This design was run with modified .lib files in place of the original ASAP7 PDK's. Gate delays, capacitances and power were changed (see the excerpt below), so these are not the results of the original ASAP7. The PDK's .lef, .gds and wire RC files are unchanged.

===== src/rtl/idli_fetch_m.sv =====
// Instruction fetch: sequential SQI quad reads, four nibbles per 16b word, PC tracking and redirects.
// Latency: word valid at ctr==3 of the fourth period after a (re)start; nibble 3 bypasses straight from the pins.
// Backpressure: none; the 2b counter free-runs and decode must take each word in its ctr==3 cycle.
module idli_fetch_m #(
    parameter logic [15:0] RESET_PC = 16'h0000,
    parameter logic [7:0]  SQI_CMD  = 8'h03
) (
    input  logic        i_fe_gck,
    input  logic        i_fe_rst_n,
    output logic [1:0]  o_fe_ctr,
    output logic [15:0] o_fe_enc,
    output logic        o_fe_enc_vld,
    output logic [15:0] o_fe_pc,
    input  logic        i_fe_imm,
    input  logic        i_fe_redir,
    input  logic [15:0] i_fe_redir_pc,
    output logic        o_fe_sqi_cs_n,
    output logic        o_fe_sqi_oe,
    output logic [3:0]  o_fe_sqi_out,
    input  logic [3:0]  i_fe_sqi_in
);

    // ADDR spans six cycles, split as ADDR0 (ctr 0-3) and ADDR1 (ctr 0,1).
    typedef enum logic [2:0] {
        ST_IDLE,
        ST_CMD,
        ST_ADDR0,
        ST_ADDR1,
        ST_DUMMY,
        ST_DATA
    } state_t;

    state_t      state;
    state_t      state_nxt;
    logic [1:0]  ctr;
    logic [1:0]  ctr_nxt;
    logic [15:0] pc;
    logic [15:0] pc_nxt;
    logic [11:0] nib_buf;
    logic [23:0] byte_addr;
    logic        cs_n_nxt;
    logic        oe_nxt;
    logic [3:0]  out_nxt;
    logic        cs_n_q;
    logic        oe_q;
    logic [3:0]  out_q;
    logic        last_nib;

    assign last_nib  = (ctr == 2'd3);
    assign ctr_nxt   = ctr + 2'd1;
    // pc only moves at ctr==3, so during setup it is the address being requested.
    assign byte_addr = {7'b0, pc_nxt, 1'b0};

    // Next state and PC: redirect wins over everything, DATA advances or wraps via IDLE.
    always_comb begin
        state_nxt = state;
        pc_nxt    = pc;
        if (last_nib && i_fe_redir) begin
            state_nxt = ST_IDLE;
            pc_nxt    = i_fe_redir_pc;
        end else begin
            case (state)
                ST_IDLE:  if (ctr == 2'd1) state_nxt = ST_CMD;
                ST_CMD:   if (last_nib)    state_nxt = ST_ADDR0;
                ST_ADDR0: if (last_nib)    state_nxt = ST_ADDR1;
                ST_ADDR1: if (ctr == 2'd1) state_nxt = ST_DUMMY;
                ST_DUMMY: if (last_nib)    state_nxt = ST_DATA;
                ST_DATA: begin
                    if (last_nib) begin
                        if (pc == 16'hFFFF) begin
                            state_nxt = ST_IDLE;
                            pc_nxt    = 16'h0000;
                        end else begin
                            pc_nxt = pc + 16'd1;
                        end
                    end
                end
                default:                   state_nxt = ST_IDLE;
            endcase
        end
    end

    // Pin values for the coming cycle, so the pins themselves can be flops.
    always_comb begin
        cs_n_nxt = 1'b0;
        oe_nxt   = 1'b0;
        out_nxt  = 4'h0;
        case (state_nxt)
            ST_IDLE: cs_n_nxt = 1'b1;
            ST_CMD: begin
                oe_nxt  = 1'b1;
                out_nxt = (ctr_nxt == 2'd2) ? SQI_CMD[7:4] : SQI_CMD[3:0];
            end
            ST_ADDR0: begin
                oe_nxt = 1'b1;
                case (ctr_nxt)
                    2'd0:    out_nxt = byte_addr[23:20];
                    2'd1:    out_nxt = byte_addr[19:16];
                    2'd2:    out_nxt = byte_addr[15:12];
                    default: out_nxt = byte_addr[11:8];
                endcase
            end
            ST_ADDR1: begin
                oe_nxt  = 1'b1;
                out_nxt = (ctr_nxt == 2'd0) ? byte_addr[7:4] : byte_addr[3:0];
            end
            default: begin
                cs_n_nxt = 1'b0;
            end
        endcase
    end

    // Sequencer: counter, state, PC and registered SRAM pins; reset drops cs_n at once.
    always_ff @(posedge i_fe_gck or negedge i_fe_rst_n) begin
        if (!i_fe_rst_n) begin
            ctr    <= 2'd0;
            state  <= ST_IDLE;
            pc     <= RESET_PC;
            cs_n_q <= 1'b1;
            oe_q   <= 1'b0;
            out_q  <= 4'h0;
        end else begin
            ctr    <= ctr_nxt;
            state  <= state_nxt;
            pc     <= pc_nxt;
            cs_n_q <= cs_n_nxt;
            oe_q   <= oe_nxt;
            out_q  <= out_nxt;
        end
    end

    // Capture the first three nibbles of each word; the fourth is bypassed.
    always_ff @(posedge i_fe_gck or negedge i_fe_rst_n) begin
        if (!i_fe_rst_n) begin
            nib_buf <= 12'h000;
        end else if (state == ST_DATA) begin
            case (ctr)
                2'd0:    nib_buf[3:0]  <= i_fe_sqi_in;
                2'd1:    nib_buf[7:4]  <= i_fe_sqi_in;
                2'd2:    nib_buf[11:8] <= i_fe_sqi_in;
                default: nib_buf       <= nib_buf;
            endcase
        end
    end

    assign o_fe_ctr      = ctr;
    assign o_fe_pc       = pc;
    assign o_fe_enc      = {i_fe_sqi_in, nib_buf};
    assign o_fe_enc_vld  = (state == ST_DATA) && last_nib && !i_fe_imm && !i_fe_redir;
    assign o_fe_sqi_cs_n = cs_n_q;
    assign o_fe_sqi_oe   = oe_q;
    assign o_fe_sqi_out  = out_q;

endmodule


===== config.mk =====
export PLATFORM = asap7
export DESIGN_NAME = idli_fetch_m
export DESIGN_NICKNAME = d
export VERILOG_FILES = /design/src/rtl/idli_fetch_m.sv
export SDC_FILE = /design/constraint.sdc
export NUM_CORES = 1
export LEC_CHECK = 0
export ABC_AREA = 0
export BC_NLDM_LIB_FILES = /design/modified/asap7sc7p5t_AO_RVT_FF_nldm_211120.lib /design/modified/asap7sc7p5t_INVBUF_RVT_FF_nldm_220122.lib /design/modified/asap7sc7p5t_OA_RVT_FF_nldm_211120.lib /design/modified/asap7sc7p5t_SIMPLE_RVT_FF_nldm_211120.lib /design/modified/asap7sc7p5t_SEQ_RVT_FF_nldm_220123.lib
export BUFFER_PORTS_ARGS = -buffer_cell BUFx2_ASAP7_75t_R
export CORE_UTILIZATION = 50
export CORNER = BC
export CTS_CLUSTER_DIAMETER = 30
export DETAILED_ROUTE_END_ITERATION = 16
export GPL_ROUTABILITY_DRIVEN = 0
export PLACE_DENSITY = 0.9
export SLEW_MARGIN = 10
export SYNTH_ARGS = -nofsm -noshare
export SYNTH_HDL_FRONTEND = slang
export SYNTH_SLANG_ARGS = --single-unit

===== constraint.sdc =====
# times in ps, capacitances in fF
create_clock -name i_fe_gck -period 310 [get_ports i_fe_gck]
set_clock_uncertainty 20 [all_clocks]
set_input_delay 31 -clock i_fe_gck [delete_from_list [all_inputs] [get_ports i_fe_gck]]
set_output_delay 31 -clock i_fe_gck [all_outputs]
set_load 1 [all_outputs]

===== asap7_excerpts/config.mk =====
# Some lines of asap7/config.mk
# A value set with ?= is a default, which the design's own settings replace.
export DONT_USE_CELLS          = *x1p*_ASAP7* *xp*_ASAP7*
export DONT_USE_CELLS          += SDF* ICG*
export MIN_ROUTING_LAYER       ?= M2
export MIN_CLK_ROUTING_LAYER   ?= M4
export MAX_ROUTING_LAYER       ?= M7

===== asap7_excerpts/tech.lef =====
# Some lines of asap7/lef/asap7_tech_1x_201209.lef
LAYER M1
  TYPE ROUTING ;
  DIRECTION VERTICAL ;
  PITCH 0.036 ;
  WIDTH 0.018 ;
END M1
LAYER M2
  TYPE ROUTING ;
  DIRECTION HORIZONTAL ;
  WIDTH 0.018 ;
  PITCH 0.045 0.036 ;
END M2
LAYER M3
  TYPE ROUTING ;
  DIRECTION VERTICAL ;
  PITCH 0.036 ;
  WIDTH 0.018 ;
END M3
LAYER M4
  TYPE ROUTING ;
  DIRECTION HORIZONTAL ;
  PITCH 0.048 ;
  WIDTH 0.024 ;
END M4
LAYER M5
  TYPE ROUTING ;
  DIRECTION VERTICAL ;
  PITCH 0.048 ;
  WIDTH 0.024 ;
END M5
LAYER M6
  TYPE ROUTING ;
  DIRECTION HORIZONTAL ;
  PITCH 0.064 ;
  WIDTH 0.032 ;
END M6
LAYER M7
  TYPE ROUTING ;
  DIRECTION VERTICAL ;
  PITCH 0.064 ;
  WIDTH 0.032 ;
  TYPE ROUTING ;
  DIRECTION VERTICAL ;
END M7
# Some lines of asap7/lef/asap7sc7p5t_28_R_1x_220121a.lef
SITE asap7sc7p5t
  CLASS CORE ;
  SIZE 0.054 BY 0.270 ;
END asap7sc7p5t

===== asap7_excerpts/setRC.tcl =====
# Some lines of asap7/setRC.tcl
# kohm/um and fF/um, for estimates until the routed wires are extracted.
set_layer_rc -layer M2 -resistance 4.62311E-02 -capacitance 1.84542E-01
set_layer_rc -layer M3 -resistance 3.63251E-02 -capacitance 1.53955E-01
set_layer_rc -layer M4 -resistance 2.03083E-02 -capacitance 1.89434E-01
set_layer_rc -layer M5 -resistance 1.93005E-02 -capacitance 1.71593E-01
set_layer_rc -layer M6 -resistance 1.18619E-02 -capacitance 1.76146E-01
set_layer_rc -layer M7 -resistance 1.25311E-02 -capacitance 1.47030E-01
set_wire_rc -signal -resistance 3.23151E-02 -capacitance 1.73323E-01
set_wire_rc -clock -resistance 5.13971E-02 -capacitance 1.44549E-01

===== asap7_excerpts/modified/cells.lib =====
/* modified .lib: these are not the original PDK's values */
/* Excerpt of the modified library that the flow read. Cells: for some kinds of gate, the type with
   the most instances after synthesis of the first run. It also covers part of the worst setup path
   after synthesis of the first run. Some of that path's arcs have their delay table, with only the
   index points near the path's slews and loads. Further tables are examples, with their first few
   index points only. Units and nominal conditions, the same in each file, are given once. Other
   cells, attributes and tables are omitted. */
/* /design/modified/asap7sc7p5t_AO_RVT_FF_nldm_211120.lib (modified) */
library (asap7sc7p5t_AO_RVT_FF_nldm_211120) {
  delay_model : table_lookup;
  capacitive_load_unit (1,ff);
  leakage_power_unit : "1pW";
  time_unit : "1ps";
  voltage_unit : "1V";
  nom_voltage : 0.77;
  lu_table_template (delay_template_7x7_x1) {
    variable_1 : input_net_transition;
    variable_2 : total_output_net_capacitance;
  }
  cell (AO21x1_ASAP7_75t_R) {
    area : 0.08748;
    leakage_power () {
      value : 82.0151;
    }
    pin (Y) {
      direction : output;
      function : "(A1 * A2) + (B)";
      timing () {
        related_pin : "A1";
        timing_sense : positive_unate;
        timing_type : combinational;
        cell_rise (delay_template_7x7_x1) {
          index_1 ("5, 10, 20");
          index_2 ("0.72, 1.44");
          values ( \
            "13.5361, 16.0332", \
            "14.4999, 17.0011", \
            "16.0956, 18.6426" \
          );
        }
      }
    }
    pin (A1) {
      direction : input;
      capacitance : 0.675809;
    }
    pin (A2) {
      direction : input;
      capacitance : 0.691249;
    }
    pin (B) {
      direction : input;
      capacitance : 0.691565;
    }
  }
}
/* /design/modified/asap7sc7p5t_INVBUF_RVT_FF_nldm_220122.lib (modified) */
library (asap7sc7p5t_INVBUF_RVT_FF_nldm_211120) {
  lu_table_template (delay_template_7x7_x1) {
    variable_1 : input_net_transition;
    variable_2 : total_output_net_capacitance;
  }
  power_lut_template (power_template_7x7_x1) {
    variable_1 : input_transition_time;
    variable_2 : total_output_net_capacitance;
  }
  cell (BUFx2_ASAP7_75t_R) {
    area : 0.0729;
    leakage_power () {
      value : 59.1454;
    }
    pin (Y) {
      direction : output;
      function : "A";
    }
    pin (A) {
      direction : input;
      capacitance : 0.571272;
    }
  }
  cell (BUFx6f_ASAP7_75t_R) {
    area : 0.1458;
    pin (Y) {
      direction : output;
      function : "A";
      timing () {
        related_pin : "A";
        timing_sense : positive_unate;
        timing_type : combinational;
        cell_fall (delay_template_7x7_x1) {
          index_1 ("5, 10, 20, 40");
          index_2 ("5.76, 11.52, 23.04");
          values ( \
            "13.0271, 15.713, 20.4777", \
            "14.6844, 17.3901, 22.1452", \
            "17.723, 20.3791, 25.1315", \
            "22.1382, 24.9175, 29.7724" \
          );
        }
      }
    }
    pin (A) {
      direction : input;
      capacitance : 1.31983;
    }
  }
  cell (INVx1_ASAP7_75t_R) {
    area : 0.04374;
    leakage_power () {
      value : 30.3331;
    }
    pin (Y) {
      direction : output;
      function : "!A";
      timing () {
        related_pin : "A";
        timing_sense : negative_unate;
        timing_type : combinational;
        cell_rise (delay_template_7x7_x1) {
          index_1 ("5, 10, 20");
          index_2 ("0.72, 1.44");
          values ( \
            "4.22141, 5.82654", \
            "5.42272, 7.19338", \
            "7.1228, 9.47477" \
          );
        }
      }
      internal_power () {
        related_pin : "A";
        rise_power (power_template_7x7_x1) {
          index_1 ("5, 10, 20");
          index_2 ("0.72, 1.44");
          values ( \
            "0.10928, 0.112548", \
            "0.105218, 0.107185", \
            "0.106637, 0.107405" \
          );
        }
      }
    }
    pin (A) {
      direction : input;
      capacitance : 0.711065;
    }
  }
}
/* /design/modified/asap7sc7p5t_OA_RVT_FF_nldm_211120.lib (modified) */
library (asap7sc7p5t_OA_RVT_FF_nldm_211120) {
  lu_table_template (delay_template_7x7_x1) {
    variable_1 : input_net_transition;
    variable_2 : total_output_net_capacitance;
  }
  power_lut_template (power_template_7x7_x1) {
    variable_1 : input_transition_time;
    variable_2 : total_output_net_capacitance;
  }
  cell (OA21x2_ASAP7_75t_R) {
    area : 0.10206;
    leakage_power () {
      value : 112.473;
    }
    pin (Y) {
      direction : output;
      function : "(A1 * B) + (A2 * B)";
      timing () {
        related_pin : "A1";
        timing_sense : positive_unate;
        timing_type : combinational;
        cell_rise (delay_template_7x7_x1) {
          index_1 ("5, 10, 20");
          index_2 ("1.44, 2.88");
          values ( \
            "17.8315, 20.7166", \
            "19.4977, 22.3835", \
            "22.6922, 25.5483" \
          );
        }
      }
      internal_power () {
        related_pin : "B";
        when : "(!A1 * A2)";
        rise_power (power_template_7x7_x1) {
          index_1 ("5, 10, 20");
          index_2 ("1.44, 2.88, 5.76");
          values ( \
            "0.234366, 0.245212, 0.257298", \
            "0.227998, 0.238124, 0.250852", \
            "0.222864, 0.23011, 0.234574" \
          );
        }
      }
    }
    pin (A1) {
      direction : input;
      capacitance : 0.902801;
    }
    pin (A2) {
      direction : input;
      capacitance : 0.946795;
    }
    pin (B) {
      direction : input;
      capacitance : 0.929029;
    }
  }
}
/* /design/modified/asap7sc7p5t_SIMPLE_RVT_FF_nldm_211120.lib (modified) */
library (asap7sc7p5t_SIMPLE_RVT_FF_nldm_250407) {
  lu_table_template (delay_template_7x7) {
    variable_1 : input_net_transition;
    variable_2 : total_output_net_capacitance;
  }
  cell (AND3x1_ASAP7_75t_R) {
    area : 0.08748;
    cell_leakage_power : 36.7549;
    leakage_power () {
      value : 36.7549;
    }
    pin (Y) {
      direction : output;
      function : "(A * B * C)";
    }
    pin (A) {
      direction : input;
      capacitance : 0.914651;
    }
    pin (B) {
      direction : input;
      capacitance : 0.857426;
    }
    pin (C) {
      direction : input;
      capacitance : 0.903584;
    }
  }
  cell (AND4x1_ASAP7_75t_R) {
    area : 0.10206;
    pin (Y) {
      direction : output;
      function : "(A * B * C * D)";
      timing () {
        related_pin : "C";
        timing_sense : positive_unate;
        timing_type : combinational;
        cell_rise (delay_template_7x7) {
          index_1 ("20, 40");
          index_2 ("0.72, 1.44");
          values ( \
            "29.7388, 33.3974", \
            "32.5311, 36.307" \
          );
        }
      }
    }
    pin (A) {
      direction : input;
      capacitance : 0.920626;
    }
    pin (B) {
      direction : input;
      capacitance : 0.859403;
    }
    pin (C) {
      direction : input;
      capacitance : 0.856955;
    }
    pin (D) {
      direction : input;
      capacitance : 0.882078;
    }
  }
  cell (NAND2x1_ASAP7_75t_R) {
    area : 0.08748;
    cell_leakage_power : 48.195;
    leakage_power () {
      value : 48.195;
    }
    pin (Y) {
      direction : output;
      function : "(!A) + (!B)";
      timing () {
        related_pin : "A";
        timing_sense : negative_unate;
        timing_type : combinational;
        cell_rise (delay_template_7x7) {
          index_1 ("5, 10, 20");
          index_2 ("0.72, 1.44, 2.88");
          values ( \
            "6.20395, 7.80576, 10.9194", \
            "7.51518, 9.12656, 12.2614", \
            "9.83544, 11.7527, 15.0112" \
          );
        }
      }
    }
    pin (A) {
      direction : input;
      capacitance : 1.10056;
    }
    pin (B) {
      direction : input;
      capacitance : 1.10216;
    }
  }
  cell (NOR2x1_ASAP7_75t_R) {
    area : 0.08748;
    cell_leakage_power : 25.2301;
    leakage_power () {
      value : 25.2301;
    }
    pin (Y) {
      direction : output;
      function : "(!A * !B)";
      timing () {
        related_pin : "A";
        timing_sense : negative_unate;
        timing_type : combinational;
        cell_rise (delay_template_7x7) {
          index_1 ("5, 10, 20");
          index_2 ("0.72, 1.44");
          values ( \
            "9.26698, 11.8471", \
            "10.9315, 13.594", \
            "13.076, 16.2504" \
          );
        }
      }
    }
    pin (A) {
      direction : input;
      capacitance : 1.14391;
    }
    pin (B) {
      direction : input;
      capacitance : 1.1594;
    }
  }
  cell (OR2x2_ASAP7_75t_R) {
    area : 0.08748;
    pin (Y) {
      direction : output;
      function : "(A) + (B)";
      timing () {
        related_pin : "A";
        timing_sense : positive_unate;
        timing_type : combinational;
        cell_fall (delay_template_7x7) {
          index_1 ("5, 10, 20");
          index_2 ("1.44, 2.88");
          values ( \
            "17.9498, 20.6035", \
            "19.2306, 21.8821", \
            "21.6443, 24.2969" \
          );
        }
      }
    }
    pin (A) {
      direction : input;
      capacitance : 0.637272;
    }
    pin (B) {
      direction : input;
      capacitance : 0.634967;
    }
  }
  cell (OR3x1_ASAP7_75t_R) {
    area : 0.08748;
    cell_leakage_power : 33.4911;
    leakage_power () {
      value : 33.4911;
    }
    pin (Y) {
      direction : output;
      function : "(A) + (B) + (C)";
    }
    pin (A) {
      direction : input;
      capacitance : 0.725601;
    }
    pin (B) {
      direction : input;
      capacitance : 0.680638;
    }
    pin (C) {
      direction : input;
      capacitance : 0.717357;
    }
  }
  cell (OR3x2_ASAP7_75t_R) {
    area : 0.10206;
    pin (Y) {
      direction : output;
      function : "(A) + (B) + (C)";
      timing () {
        related_pin : "C";
        timing_sense : positive_unate;
        timing_type : combinational;
        cell_fall (delay_template_7x7) {
          index_1 ("5, 10, 20, 40");
          index_2 ("1.44, 2.88, 5.76");
          values ( \
            "26.3825, 29.5402, 34.6331", \
            "27.3496, 30.5016, 35.5932", \
            "29.1848, 32.3326, 37.4318", \
            "32.3763, 35.591, 40.7628" \
          );
        }
      }
    }
    pin (A) {
      direction : input;
      capacitance : 0.726574;
    }
    pin (B) {
      direction : input;
      capacitance : 0.680579;
    }
    pin (C) {
      direction : input;
      capacitance : 0.714183;
    }
  }
  cell (OR5x1_ASAP7_75t_R) {
    area : 0.11664;
    pin (Y) {
      direction : output;
      function : "(A) + (B) + (C) + (D) + (E)";
      timing () {
        related_pin : "D";
        timing_sense : positive_unate;
        timing_type : combinational;
        cell_fall (delay_template_7x7) {
          index_1 ("10, 20");
          index_2 ("0.72, 1.44");
          values ( \
            "34.5047, 37.9354", \
            "36.2903, 39.7209" \
          );
        }
      }
    }
    pin (A) {
      direction : input;
      capacitance : 0.629747;
    }
    pin (B) {
      direction : input;
      capacitance : 0.579951;
    }
    pin (C) {
      direction : input;
      capacitance : 0.577726;
    }
    pin (D) {
      direction : input;
      capacitance : 0.578177;
    }
    pin (E) {
      direction : input;
      capacitance : 0.62343;
    }
  }
  cell (TIEHIx1_ASAP7_75t_R) {
    area : 0.04374;
    cell_leakage_power : 0.544853;
    leakage_power () {
      value : 0.544853;
    }
    pin (H) {
      direction : output;
      function : "1";
    }
  }
  cell (XNOR2x1_ASAP7_75t_R) {
    area : 0.17496;
    pin (Y) {
      direction : output;
      function : "(A * B) + (!A * !B)";
      timing () {
        related_pin : "B";
        timing_sense : non_unate;
        timing_type : combinational;
        cell_rise (delay_template_7x7) {
          index_1 ("5, 10, 20");
          index_2 ("1.44, 2.88, 5.76");
          values ( \
            "13.5791, 18.9953, 29.6073", \
            "15.3014, 20.7258, 31.3757", \
            "18.3368, 24.1661, 34.8293" \
          );
        }
      }
    }
    pin (A) {
      direction : input;
      capacitance : 2.13515;
    }
    pin (B) {
      direction : input;
      capacitance : 2.15803;
    }
  }
  cell (XNOR2x2_ASAP7_75t_R) {
    area : 0.16038;
    cell_leakage_power : 72.5516;
    leakage_power () {
      value : 72.5516;
    }
    pin (Y) {
      direction : output;
      function : "(A * B) + (!A * !B)";
    }
    pin (A) {
      direction : input;
      capacitance : 1.37444;
    }
    pin (B) {
      direction : input;
      capacitance : 1.28821;
    }
  }
}
/* /design/modified/asap7sc7p5t_SEQ_RVT_FF_nldm_220123.lib (modified) */
library (asap7sc7p5t_SEQ_RVT_FF_nldm_220123) {
  lu_table_template (delay_template_7x7) {
    variable_1 : input_net_transition;
    variable_2 : total_output_net_capacitance;
  }
  power_lut_template (passive_power_template_7x1) {
    variable_1 : input_transition_time;
  }
  cell (DFFASRHQNx1_ASAP7_75t_R) {
    area : 0.37908;
    leakage_power () {
      value : 93.4288;
    }
    pin (QN) {
      direction : output;
      function : "IQN";
      timing () {
        related_pin : "CLK";
        timing_sense : non_unate;
        timing_type : rising_edge;
        cell_fall (delay_template_7x7) {
          index_1 ("5, 10");
          index_2 ("0.72, 1.44, 2.88");
          values ( \
            "49.6705, 54.9994, 63.589", \
            "51.7543, 57.0899, 65.6805" \
          );
        }
      }
    }
    pin (CLK) {
      direction : input;
      capacitance : 0.472963;
      internal_power () {
        when : "(!D * !RESETN * !SETN * !QN)";
        rise_power (passive_power_template_7x1) {
          index_1 ("5, 10");
          values ( \
            "0.337845, 0.332957" \
          );
        }
      }
    }
    pin (D) {
      direction : input;
      capacitance : 0.586023;
    }
    pin (RESETN) {
      direction : input;
      capacitance : 0.754734;
    }
    pin (SETN) {
      direction : input;
      capacitance : 1.09459;
    }
    ff (IQN,IQNN) {
      clear : "!SETN";
      clocked_on : "CLK";
      next_state : "!D";
      preset : "!RESETN";
    }
  }
}

# results with the modified .lib
Cells and area after synthesis of the first run, for the excerpt's cell types
Instances and area
  INVx1: count 44, area of all instances 1.925 um^2
  DFFASRHQNx1: count 39, area of all instances 14.784 um^2
  OA21x2: count 19, area of all instances 1.939 um^2
  NAND2x1: count 19, area of all instances 1.662 um^2
  BUFx2: count 16, area of all instances 1.166 um^2
  AO21x1: count 15, area of all instances 1.312 um^2
  OR3x1: count 13, area of all instances 1.137 um^2
  AND3x1: count 12, area of all instances 1.050 um^2
  OR2x2: count 7, area of all instances 0.612 um^2
  AND4x1: count 6, area of all instances 0.612 um^2
  NOR2x1: count 5, area of all instances 0.437 um^2
  XNOR2x2: count 4, area of all instances 0.642 um^2
  BUFx6f: count 4, area of all instances 0.583 um^2
  OR3x2: count 3, area of all instances 0.306 um^2
  XNOR2x1: count 2, area of all instances 0.350 um^2
  OR5x1: count 2, area of all instances 0.233 um^2
  TIEHIx1: count 1, area of all instances 0.044 um^2
  other types (17): count 54, area of all instances 6.546 um^2
  all cells: count 265, area of all instances 35.342 um^2

Worst setup path after synthesis of the first run, arc by arc
Ideal clock, no wire load.
Start of the path
  kind: flip-flop to flip-flop
  launch clock arrival: 0.0 ps
Arc by arc
  DFFASRHQNx1: timing arc CLK -> QN, edge in and out rise -> fall, slew at the input 0.0 ps, fanout 2, load 1.90 fF, arc delay 55.7 ps, arrival at the output 55.7 ps
  BUFx6f: timing arc A -> Y, edge in and out fall -> fall, slew at the input 29.3 ps, fanout 10, load 9.18 fF, arc delay 21.4 ps, arrival at the output 77.0 ps
  OR2x2: timing arc A -> Y, edge in and out fall -> fall, slew at the input 11.6 ps, fanout 1, load 1.32 fF, arc delay 19.4 ps, arrival at the output 96.4 ps
  BUFx6f: timing arc A -> Y, edge in and out fall -> fall, slew at the input 8.3 ps, fanout 10, load 8.21 fF, arc delay 15.3 ps, arrival at the output 111.7 ps
  OR5x1: timing arc D -> Y, edge in and out fall -> fall, slew at the input 10.2 ps, fanout 1, load 1.32 fF, arc delay 37.4 ps, arrival at the output 149.1 ps
  BUFx6f: timing arc A -> Y, edge in and out fall -> fall, slew at the input 16.0 ps, fanout 10, load 12.16 fF, arc delay 19.4 ps, arrival at the output 168.5 ps
  OR3x2: timing arc C -> Y, edge in and out fall -> fall, slew at the input 13.6 ps, fanout 3, load 3.78 fF, arc delay 32.7 ps, arrival at the output 201.3 ps
  XNOR2x1: timing arc B -> Y, edge in and out fall -> rise, slew at the input 18.3 ps, fanout 2, load 1.55 fF, arc delay 18.3 ps, arrival at the output 219.5 ps
  AND4x1: timing arc C -> Y, edge in and out rise -> rise, slew at the input 25.7 ps, fanout 1, load 0.67 fF, arc delay 30.3 ps, arrival at the output 249.8 ps
  OR3x1: timing arc B -> Y, edge in and out rise -> rise, slew at the input 13.4 ps, fanout 1, load 0.59 fF, arc delay 13.3 ps, arrival at the output 263.1 ps
At the end point
  arrival: 263.1 ps
  data required time: 270.0 ps
  setup slack: 7.0 ps

# results with the modified .lib
==> impl_metrics.ini, run 1 <==
[outcome]
status = finished, final reports clean

[setup_path]
crit_path_max_fanout = 5
critPathMostFrequentCell = OR3x1
worstPathCellList = OR3x2 -> BUFx3 -> OR4x1 -> OR3x1 -> XNOR2x2 -> AND4x1 -> OR3x1
worstPathRequired_ps = 313
r2r_start = o_fe_pc[1]$_DFF_PN0_
critPathSlowestCell = DFFASRHQNx1
regToRegSetupSlack_ps = 8
cp-start-kind = flop
worstPathArrival_ps = 305
critPathKind = reg -> reg
ff2ff_path_depth = 7
endpoint_kind = flop
cp_slowest_stage_delay_ps = 69
r2r_end = o_fe_sqi_out[2]$_DFF_PN0_

[timing]
rsz0062_at_grt = no
tightest_slew_ps = 114.0
fin_crit_sh_pct = 97.46
clock.fmax_mhz = 3310
final_hold_viol_count = 0
final.min_clock_period_ps = 302.1
slew_headroom_pct = 64.39
maxSlewViolCount = 0
setup_viol = 0
setup_tns_ps = 0

[global_routing]
grt_first_pass_wirelength_mm = 1.376
grt_pass1_vias = 2911
grt_usage_pct = 9.877
grt_max_degree = 39
grt-ovfl-total = 0

[die]
die_area_um2 = 108.3
start_util_pct = 52.13
row_count = 30
die_h_um = 10.41
fp.coreArea_um2 = 67.80
die_w_um = 10.41
num_io_pins = 65

[final_layout]
multi_input_area_um2 = 16.64
drive_above_1_share_pct = 44.98
area_growth_pct = 33.54
final_cells = 478
n_fill_cell = 363
fin_util_pct = 69.61
final_nets = 441
antenna_cells = 0
ff_latch_area_um2 = 14.78

[clocking]
post_cts_resized = 0
clock_latency_ps = 39
htree_levels = 2
cts_tree = built
cts_buffers = 5
root_buffer = BUFx2
clk_pin_slew_ps = 25
clock_sinks = 39
clock_path_buffers = 2

[drt]
dr.first_iter.drc_count = 44
wl_per_cell_um = 1.780
via_per_inst = 6.312
first_pass_iters = 3
ant_nets = 0
wl_um = 851
vias = 3017
route.detailed.drc = 0

[yosys]
synth_area_um2 = 35.34
synth_area_leaders = DFFASRHQNx1 42%, OA21x2 5.5%, INVx1 5.4%
async_flop_share_pct = 100.0
synth_seq_cells = 39
ys_seq_area_share_pct = 41.83
synth.avg_cell_area_um2 = 0.1334
synth_compound_gate_area_share_pct = 21.08
syn_inst = 265
synth-adder-area-share_pct = 0
synth_comb_area_leader = simple AND/OR/NAND/NOR gates
synthSimpleGateAreaFrac_pct = 23.18
synth_area_leader_cell = DFFASRHQNx1
synth_most_common_cell = INVx1
synthTopCellsByCount = 44 x INVx1, 39 x DFFASRHQNx1, 19 x NAND2x1, 19 x OA21x2, 16 x BUFx2
synth_xor_area_share_pct = 2.805
synth.distinct_cells = 34
ys.flop_type = DFFASRHQNx1
yosysWarnings = 1
yosysTopAreaCellShare_pct = 41.83

[placed_design]
numPortBuffers = 64
dp_hpwl_um = 639.3
placed_cells = 429

[job]
cap_violations = 0

[pwr]
power_density_nw_per_um2 = 11890
ir_worst_vdd_mv = 2.712
leakagePower_nw = 15.80

[min_path]
hold_path.class = in -> reg
min_path_cells = 4
holdPathEnd = o_fe_pc[5]$_DFF_PN0_
worstHoldStart = i_fe_redir_pc[5]
[kinds of logic after synthesis]
logic type / Yosys count
AND/OR/NAND/NOR: 89
buffers and inverters: 66
AO/OA/AOI/OAI: 64
flip-flops: 39
XOR/XNOR: 6
other: 1
[placed cells by master, fill, tap and decap left out, drive strengths merged, types with 11 or more instances in the layout]
master,count
NAND2,19
TIEHI,39
BUF,135
OR3,16
INV,46
OA21,19
AND2,11
AO21,15
DFFASRHQN,39
AND3,12
[stage by stage]
step	power (mW)	setup slack, ps	hold WS (ps)	cell area [um2]
5_1_grt	0.5811	5.432	0.2919	47.20
2_1_floorplan	0.3996	6.983	-24.08	37.00
4_1_cts	0.5593	10.74	0.1548	47.05
3_5_place_dp	0.4684	15.05	23.84	43.62
6_report	0.5609	7.873	1.815	47.20
3_3_place_gp	0.4648	20.48	23.54	43.62
[flip-flops by register name, indices dropped and copies added, names as in the netlist]
register	cells
o_fe_sqi_oe	1
o_fe_sqi_out	4
nib_buf	12
state	3
o_fe_pc	16
o_fe_ctr	2
o_fe_sqi_cs_n	1
[metal layers]
metal  routed length (um)  GRT usage [%]  vias up
M2                    270          20.65     1606
M4                    111          3.104       29
M5                     34          3.113        0
M7                      0              0        -
M1                      -              -     1145
M3                    434          21.16      237
M6                      0              0        0
[what timing repair did]
item	4_1_cts	5_1_grt
hold buffers	39	2
endpoints found under the hold margin	66	2
setup buffers	0	0
[final cells by class]
type	instances	share of cell area [%]
clock buffer	6	0.9268
clock inverter	2	0.3089
inverter	44	4.078
multi-input combinational	159	35.25
sequential	39	31.33
tap	60	3.707
tie	39	3.614
timing repair buffer	129	20.79
[critical path, delay by kind of cell (launching register included)]
kind / cells / cell delay, ps
xor+xnor: 1 / 36
buf+inv: 1 / 17
flops: 1 / 69
simple gates: 5 / 143
[worst max path at each step]
stage / slack (ps) / to / depth (start not counted) / start
after CTS: 11 / o_fe_sqi_out[2]$_DFF_PN0_ / 7 / o_fe_pc[1]$_DFF_PN0_
after detailed placement: 15 / o_fe_sqi_out[2]$_DFF_PN0_ / 7 / o_fe_pc[1]$_DFF_PN0_
after global routing: 5 / o_fe_sqi_out[2]$_DFF_PN0_ / 7 / o_fe_pc[1]$_DFF_PN0_
after global placement: 20 / o_fe_sqi_out[2]$_DFF_PN0_ / 7 / o_fe_pc[1]$_DFF_PN0_
final: 8 / o_fe_sqi_out[2]$_DFF_PN0_ / 7 / o_fe_pc[1]$_DFF_PN0_
after floorplan: 7 / o_fe_sqi_out[2]$_DFF_PN0_ / 9 / o_fe_ctr[0]$_DFF_PN0_
[report_power, final]
part | internal (mW) | switching, mW | leakage (nW) | total, mW
combinational | 0.122 | 0.122 | 13.3 | 0.244
clock | 0.0230 | 0.0632 | 0.268 | 0.0862
sequential | 0.206 | 0.0249 | 2.18 | 0.231
Power figures use the tool's default switching activity.
==> inputs of run 2 (changes only) <==
--- a/config.mk
+++ b/config.mk
@@ -14,6 +14,7 @@
 export DETAILED_ROUTE_END_ITERATION = 16
 export GPL_ROUTABILITY_DRIVEN = 0
 export PLACE_DENSITY = 0.9
+export SETUP_SLACK_MARGIN = 10.0
 export SLEW_MARGIN = 10
 export SYNTH_ARGS = -nofsm -noshare
 export SYNTH_HDL_FRONTEND = slang
# results with the modified .lib
==> run 2 against run 1 <==
  * Routed wire length grew 5.1%
  * Sequential share of layout area decreased by 0.13 points
  * Clock power grew 1%
  * Global-route usage grew 0.18 points
  * Count of clock-buffer cells in the layout is the same
  * Worst hold slack worse by 0.68 ps
  * Critical path type unchanged
  * Critical endpoint unchanged
  * Largest cell class unchanged
==> impl_metrics.ini, run 2 (same netlist as run 1, synthesis figures left out) <==
[outcome]
status = finished, final reports clean

[clocking]
post_cts_resized = 0
root_buffer = BUFx2
clock_latency_ps = 40
clock_path_buffers = 2
cts_tree = built
cts_buffers = 5
htree_levels = 2
clock_sinks = 39
clk_pin_slew_ps = 28

[die]
die_h_um = 10.41
die_area_um2 = 108.3
num_io_pins = 65
row_count = 30
start_util_pct = 52.13
fp.coreArea_um2 = 67.80
die_w_um = 10.41

[final_layout]
area_growth_pct = 34.12
antenna_cells = 0
drive_above_1_share_pct = 45.48
final_cells = 480
fin_area_um2 = 47.40
final_nets = 443
n_fill_cell = 330
layout_common_cells = 110 x BUFx2, 44 x INVx1, 39 x DFFASRHQNx1, 39 x TIEHIx1, 26 x BUFx3
final_common_cell = BUFx2
largest_register_ffs = 16

[timing]
setup_viol = 0
final_hold_viol_count = 0
clock.fmax_mhz = 3397
rsz0062_at_grt = no
setup_tns_ps = 0
slew_headroom_pct = 62.51
tightest_slew_ps = 120.0
fin_crit_sh_pct = 94.96
maxSlewViolCount = 0
final.min_clock_period_ps = 294.4
hold-worst-slack_ps = 1.138

[setup_path]
cp-start-kind = flop
critPathKind = reg -> reg
crit_path_max_fanout = 3
worstPathRequired_ps = 315
endpoint_kind = flop
ff2ff_path_depth = 6
worstPathArrival_ps = 299

[drt]
m2_length_um = 274
vias = 3134
first_pass_iters = 2
dr.first_iter.drc_count = 21
route.m4.wl_um = 126
via_per_inst = 6.529
ant_nets = 0
route.detailed.drc = 0
wl_um = 894
wl_per_cell_um = 1.863
dr_wl_m3_um = 430

[placed_design]
numPortBuffers = 64
place_area_um2 = 43.73
placed_cells = 430
dp_hpwl_um = 630.7

[pwr]
ir_worst_vdd_mv = 2.726
p_int_mw = 0.3515
p_sw_share_pct = 37.56
leakagePower_nw = 16.04
power_frac_clock_pct = 15.5
power_density_nw_per_um2 = 11880
power_mw = 0.5630
p_comb_share_pct = 43.4
p_sw_mw = 0.2114
p_seq_share_pct = 41.2

[global_routing]
grt-ovfl-total = 0
grt_max_degree = 39
grt_usage_pct = 10.06
grt_first_pass_wirelength_mm = 1.393
grt_pass1_vias = 2916

[min_path]
hold_path.class = in -> reg
min_path_cells = 4

[job]
cap_violations = 0
## run 2: cell count changes in the layout (fill, tap and decap cells not counted)
cell / change
OR4x1: -1
OR4x2: +1
BUFx2: -1
BUFx3: +3
## run 2: final timing paths
check	start	to	slack, ps
min in group asynchronous	i_fe_rst_n	o_fe_sqi_cs_n$_DFF_PN1_	9
worst min-delay path	i_fe_redir_pc[12]	o_fe_pc[12]$_DFF_PN0_	1
max in group asynchronous	i_fe_rst_n	o_fe_pc[1]$_DFF_PN0_	202
worst max-delay path	o_fe_pc[9]$_DFF_PN0_	o_fe_sqi_out[2]$_DFF_PN0_	16
worst min register to register	o_fe_ctr[0]$_DFF_PN0_	o_fe_ctr[0]$_DFF_PN0_	33
worst max register to register	o_fe_pc[9]$_DFF_PN0_	o_fe_sqi_out[2]$_DFF_PN0_	16
## run 2: worst max-delay path, stage by stage (launching register included)
cell and delay [ps]:
DFFASRHQNx1 72, OR4x1 37, OR4x1 40, OR3x1 31, XNOR2x2 36, AND4x1 30
OR3x1 13
## run 2: power groups by stage
stage	registers [mW]	clock network, mW	logic [mW]
final	0.232	0.0872	0.244
after global placement	0.236	0	0.228
after CTS	0.232	0.0868	0.241
after floorplan	0.237	0	0.163
after global routing	0.234	0.0908	0.254
after detailed placement	0.237	0	0.231
## run 2: metal layers
layer	vias to the layer above	GRT usage, %	share of wire (%)
M6	0	0	0
M1	1150	-	-
M7	-	0	0
M3	309	19.91	48
M5	0	5.265	7.0
M2	1604	21.82	31
M4	71	2.402	14
## run 2: repair_timing
action | in CTS | in global routing
hold buffers | 40 | 0
hold endpoints to repair | 66 | 0
setup buffers | 0 | 2
endpoints found under the setup margin | 0 | 4
## run 2: cell type report
type                       instances  area, um2  share of cell area [%]
inverter                          44      1.925                   4.060
tie                               39      1.706                   3.599
clock inverter                     2     0.1458                  0.3076
timing repair buffer             131      10.00                   21.10
tap                               60      1.750                   3.691
clock buffer                       6     0.4374                  0.9228
multi-input combinational        159      16.65                   35.13
sequential                        39      14.78                   31.19
## run 2: metrics by stage
step | worst slack, ps | utilization, %
2_1_floorplan | 11.01 | -
3_3_place_gp | 21.04 | 64.49
3_5_place_dp | 14.86 | 64.49
4_1_cts | 10.59 | 69.66
5_1_grt | 11.04 | 69.91
6_report | 15.62 | 69.91
==> inputs of run 3 (changes only) <==
--- a/config.mk
+++ b/config.mk
@@ -8,6 +8,7 @@
 export ABC_AREA = 0
 export BC_NLDM_LIB_FILES = /design/modified/asap7sc7p5t_AO_RVT_FF_nldm_211120.lib /design/modified/asap7sc7p5t_INVBUF_RVT_FF_nldm_220122.lib /design/modified/asap7sc7p5t_OA_RVT_FF_nldm_211120.lib /design/modified/asap7sc7p5t_SIMPLE_RVT_FF_nldm_211120.lib /design/modified/asap7sc7p5t_SEQ_RVT_FF_nldm_220123.lib
 export BUFFER_PORTS_ARGS = -buffer_cell BUFx2_ASAP7_75t_R
+export CORE_ASPECT_RATIO = 1.75
 export CORE_UTILIZATION = 50
 export CORNER = BC
 export CTS_CLUSTER_DIAMETER = 30
# results with the modified .lib
==> run 3 against run 2 <==
  * Non-clock buffer count rose by 6
  * Count of clock-buffer cells in the layout did not move
  * Global-route usage fell by 0.22 points
  * Total power rose by 2.4%
  * Largest power group unchanged
  * Final cell count rose by 5.4%
  * Die area rose by 1.2%
  * First-iteration DRC count rose by 130%
  * Register-to-register slack got worse by 4 ps
  * Sequential share of layout area fell by 0.79 points
  * Worst hold slack improved by 0.52 ps
==> impl_metrics.ini, run 3 (same netlist as run 1, synthesis figures left out) <==
[outcome]
status = finished, final reports clean

[pwr]
power_frac_clock_pct = 17.1
p_sw_share_pct = 36.25
p_comb_share_pct = 42.5
power_density_nw_per_um2 = 11860
power_mw = 0.5764
ir_worst_vdd_mv = 3.035
p_seq_share_pct = 40.4
p_sw_mw = 0.2090
p_int_mw = 0.3675
leakagePower_nw = 16.51

[die]
die_h_um = 13.12
num_io_pins = 65
fp.coreArea_um2 = 68.23
die_area_um2 = 109.6
die_w_um = 8.355
start_util_pct = 51.80
row_count = 40

[timing]
clock.fmax_mhz = 3354
hold-worst-slack_ps = 1.654
maxSlewViolCount = 0
setup_tns_ps = 0
setup_viol = 0
final.min_clock_period_ps = 298.2
rsz0062_at_grt = no
final_hold_viol_count = 0
setup_slack_ps = 11.82
slew_headroom_pct = 63.95
fin_crit_sh_pct = 96.19
tightest_slew_ps = 115.4

[clocking]
post_cts_resized = 0
clock_sinks = 39
cts_buffers = 5
root_buffer = BUFx4
clock_latency_ps = 42
clk_pin_slew_ps = 17
cts_tree = built
clock_path_buffers = 2
htree_levels = 2

[final_layout]
drive_above_1_share_pct = 46.24
largest_register_ffs = 16
layout_common_cells = 107 x BUFx2, 44 x INVx1, 39 x DFFASRHQNx1, 39 x TIEHIx1, 30 x BUFx3
final_nets = 449
final_common_cell = BUFx2
area_growth_pct = 37.58
antenna_cells = 0
n_fill_cell = 342
fin_area_um2 = 48.62

[setup_path]
worstPathCellList = OR4x1 -> OR5x1 -> OA21x2 -> NOR3x1 -> AO221x1 -> AO211x2
critPathSlowestCell = DFFASRHQNx1
crit_path_max_fanout = 6
critPathKind = reg -> reg
worstPathArrival_ps = 302
endpoint_kind = flop
cp-start-kind = flop
worstPathRequired_ps = 314
cp_slowest_stage_delay_ps = 66

[placed_design]
numPortBuffers = 64
dp_hpwl_um = 662
place_area_um2 = 44.48
dp_slack_ps = 17.92

[drt]
wl_per_cell_um = 1.711
route.detailed.drc = 0
via_per_inst = 6.061
ant_nets = 0
wl_um = 866
dr.first_iter.drc_count = 48
vias = 3067
first_pass_iters = 2

[global_routing]
grt-ovfl-total = 0
grt_use_m2_pct = 16.80
grt_usage_pct = 9.836
grt_pass1_vias = 2934
grtUsagem4_pct = 3.051
top_usage_layer = M3
m3_usage_pct = 23.38
grt_max_degree = 39
grt_first_pass_wirelength_mm = 1.366

[min_path]
hold_path.class = in -> reg

[job]
cap_violations = 0
run 3: final cells by class:
cell class | count | area, um2 | area share, %
multi-input combinational | 159 | 16.65 | 34.24
sequential | 39 | 14.78 | 30.40
timing repair buffer | 137 | 10.50 | 21.59
tap | 80 | 2.333 | 4.798
inverter | 44 | 1.925 | 3.958
tie | 39 | 1.706 | 3.508
clock buffer | 6 | 0.5832 | 1.199
clock inverter | 2 | 0.1458 | 0.2999
run 3: critical path, delay by kind of cell, from the launching register on:
family           cells  cell delay (ps)
AO/OA/AOI/OAI        3               81
flip-flops           1               66
AND/OR/NAND/NOR      3              112
run 3: stage by stage:
stage,cells,utilization [%]
2_1_floorplan,303,-
3_3_place_gp,452,65.19
3_5_place_dp,452,65.19
4_1_cts,502,70.75
5_1_grt,506,71.26
6_report,506,71.26
run 3: worst paths after layout:
kind / depth (start not counted) / slack, ps / to / startpoint
worst min register to register: 2 / 41 / nib_buf[9]$_DFFE_PN0P_ / nib_buf[9]$_DFFE_PN0P_
max in group asynchronous: 6 / 207 / o_fe_pc[13]$_DFF_PN0_ / i_fe_rst_n
worst min-delay path: 4 / 2 / o_fe_pc[5]$_DFF_PN0_ / i_fe_redir_pc[5]
min in group asynchronous: 6 / 4 / o_fe_sqi_cs_n$_DFF_PN1_ / i_fe_rst_n
worst max register to register: 6 / 12 / o_fe_sqi_out[0]$_DFF_PN0_ / o_fe_pc[9]$_DFF_PN0_
worst max-delay path: 6 / 12 / o_fe_sqi_out[0]$_DFF_PN0_ / o_fe_pc[9]$_DFF_PN0_
run 3: timing repair:
action | CTS | global route
setup buffers | 0 | 4
hold buffers | 42 | 0
hold endpoints to repair | 67 | 0
setup endpoints to repair | 0 | 2
run 3: per-layer routing:
metal | routed length [um] | vias up
M5 | 42 | 0
M7 | 0 | -
M2 | 244 | 1636
M1 | - | 1162
M4 | 88 | 43
M3 | 490 | 226
M6 | 0 | 0
run 3: power groups by stage:
stage / sequential [mW] / combinational [mW] / clock [mW]
after floorplan: 0.237 / 0.163 / 0
after global placement: 0.236 / 0.227 / 0
after detailed placement: 0.237 / 0.230 / 0
after CTS: 0.233 / 0.241 / 0.0999
after global routing: 0.235 / 0.256 / 0.105
final: 0.233 / 0.245 / 0.0984
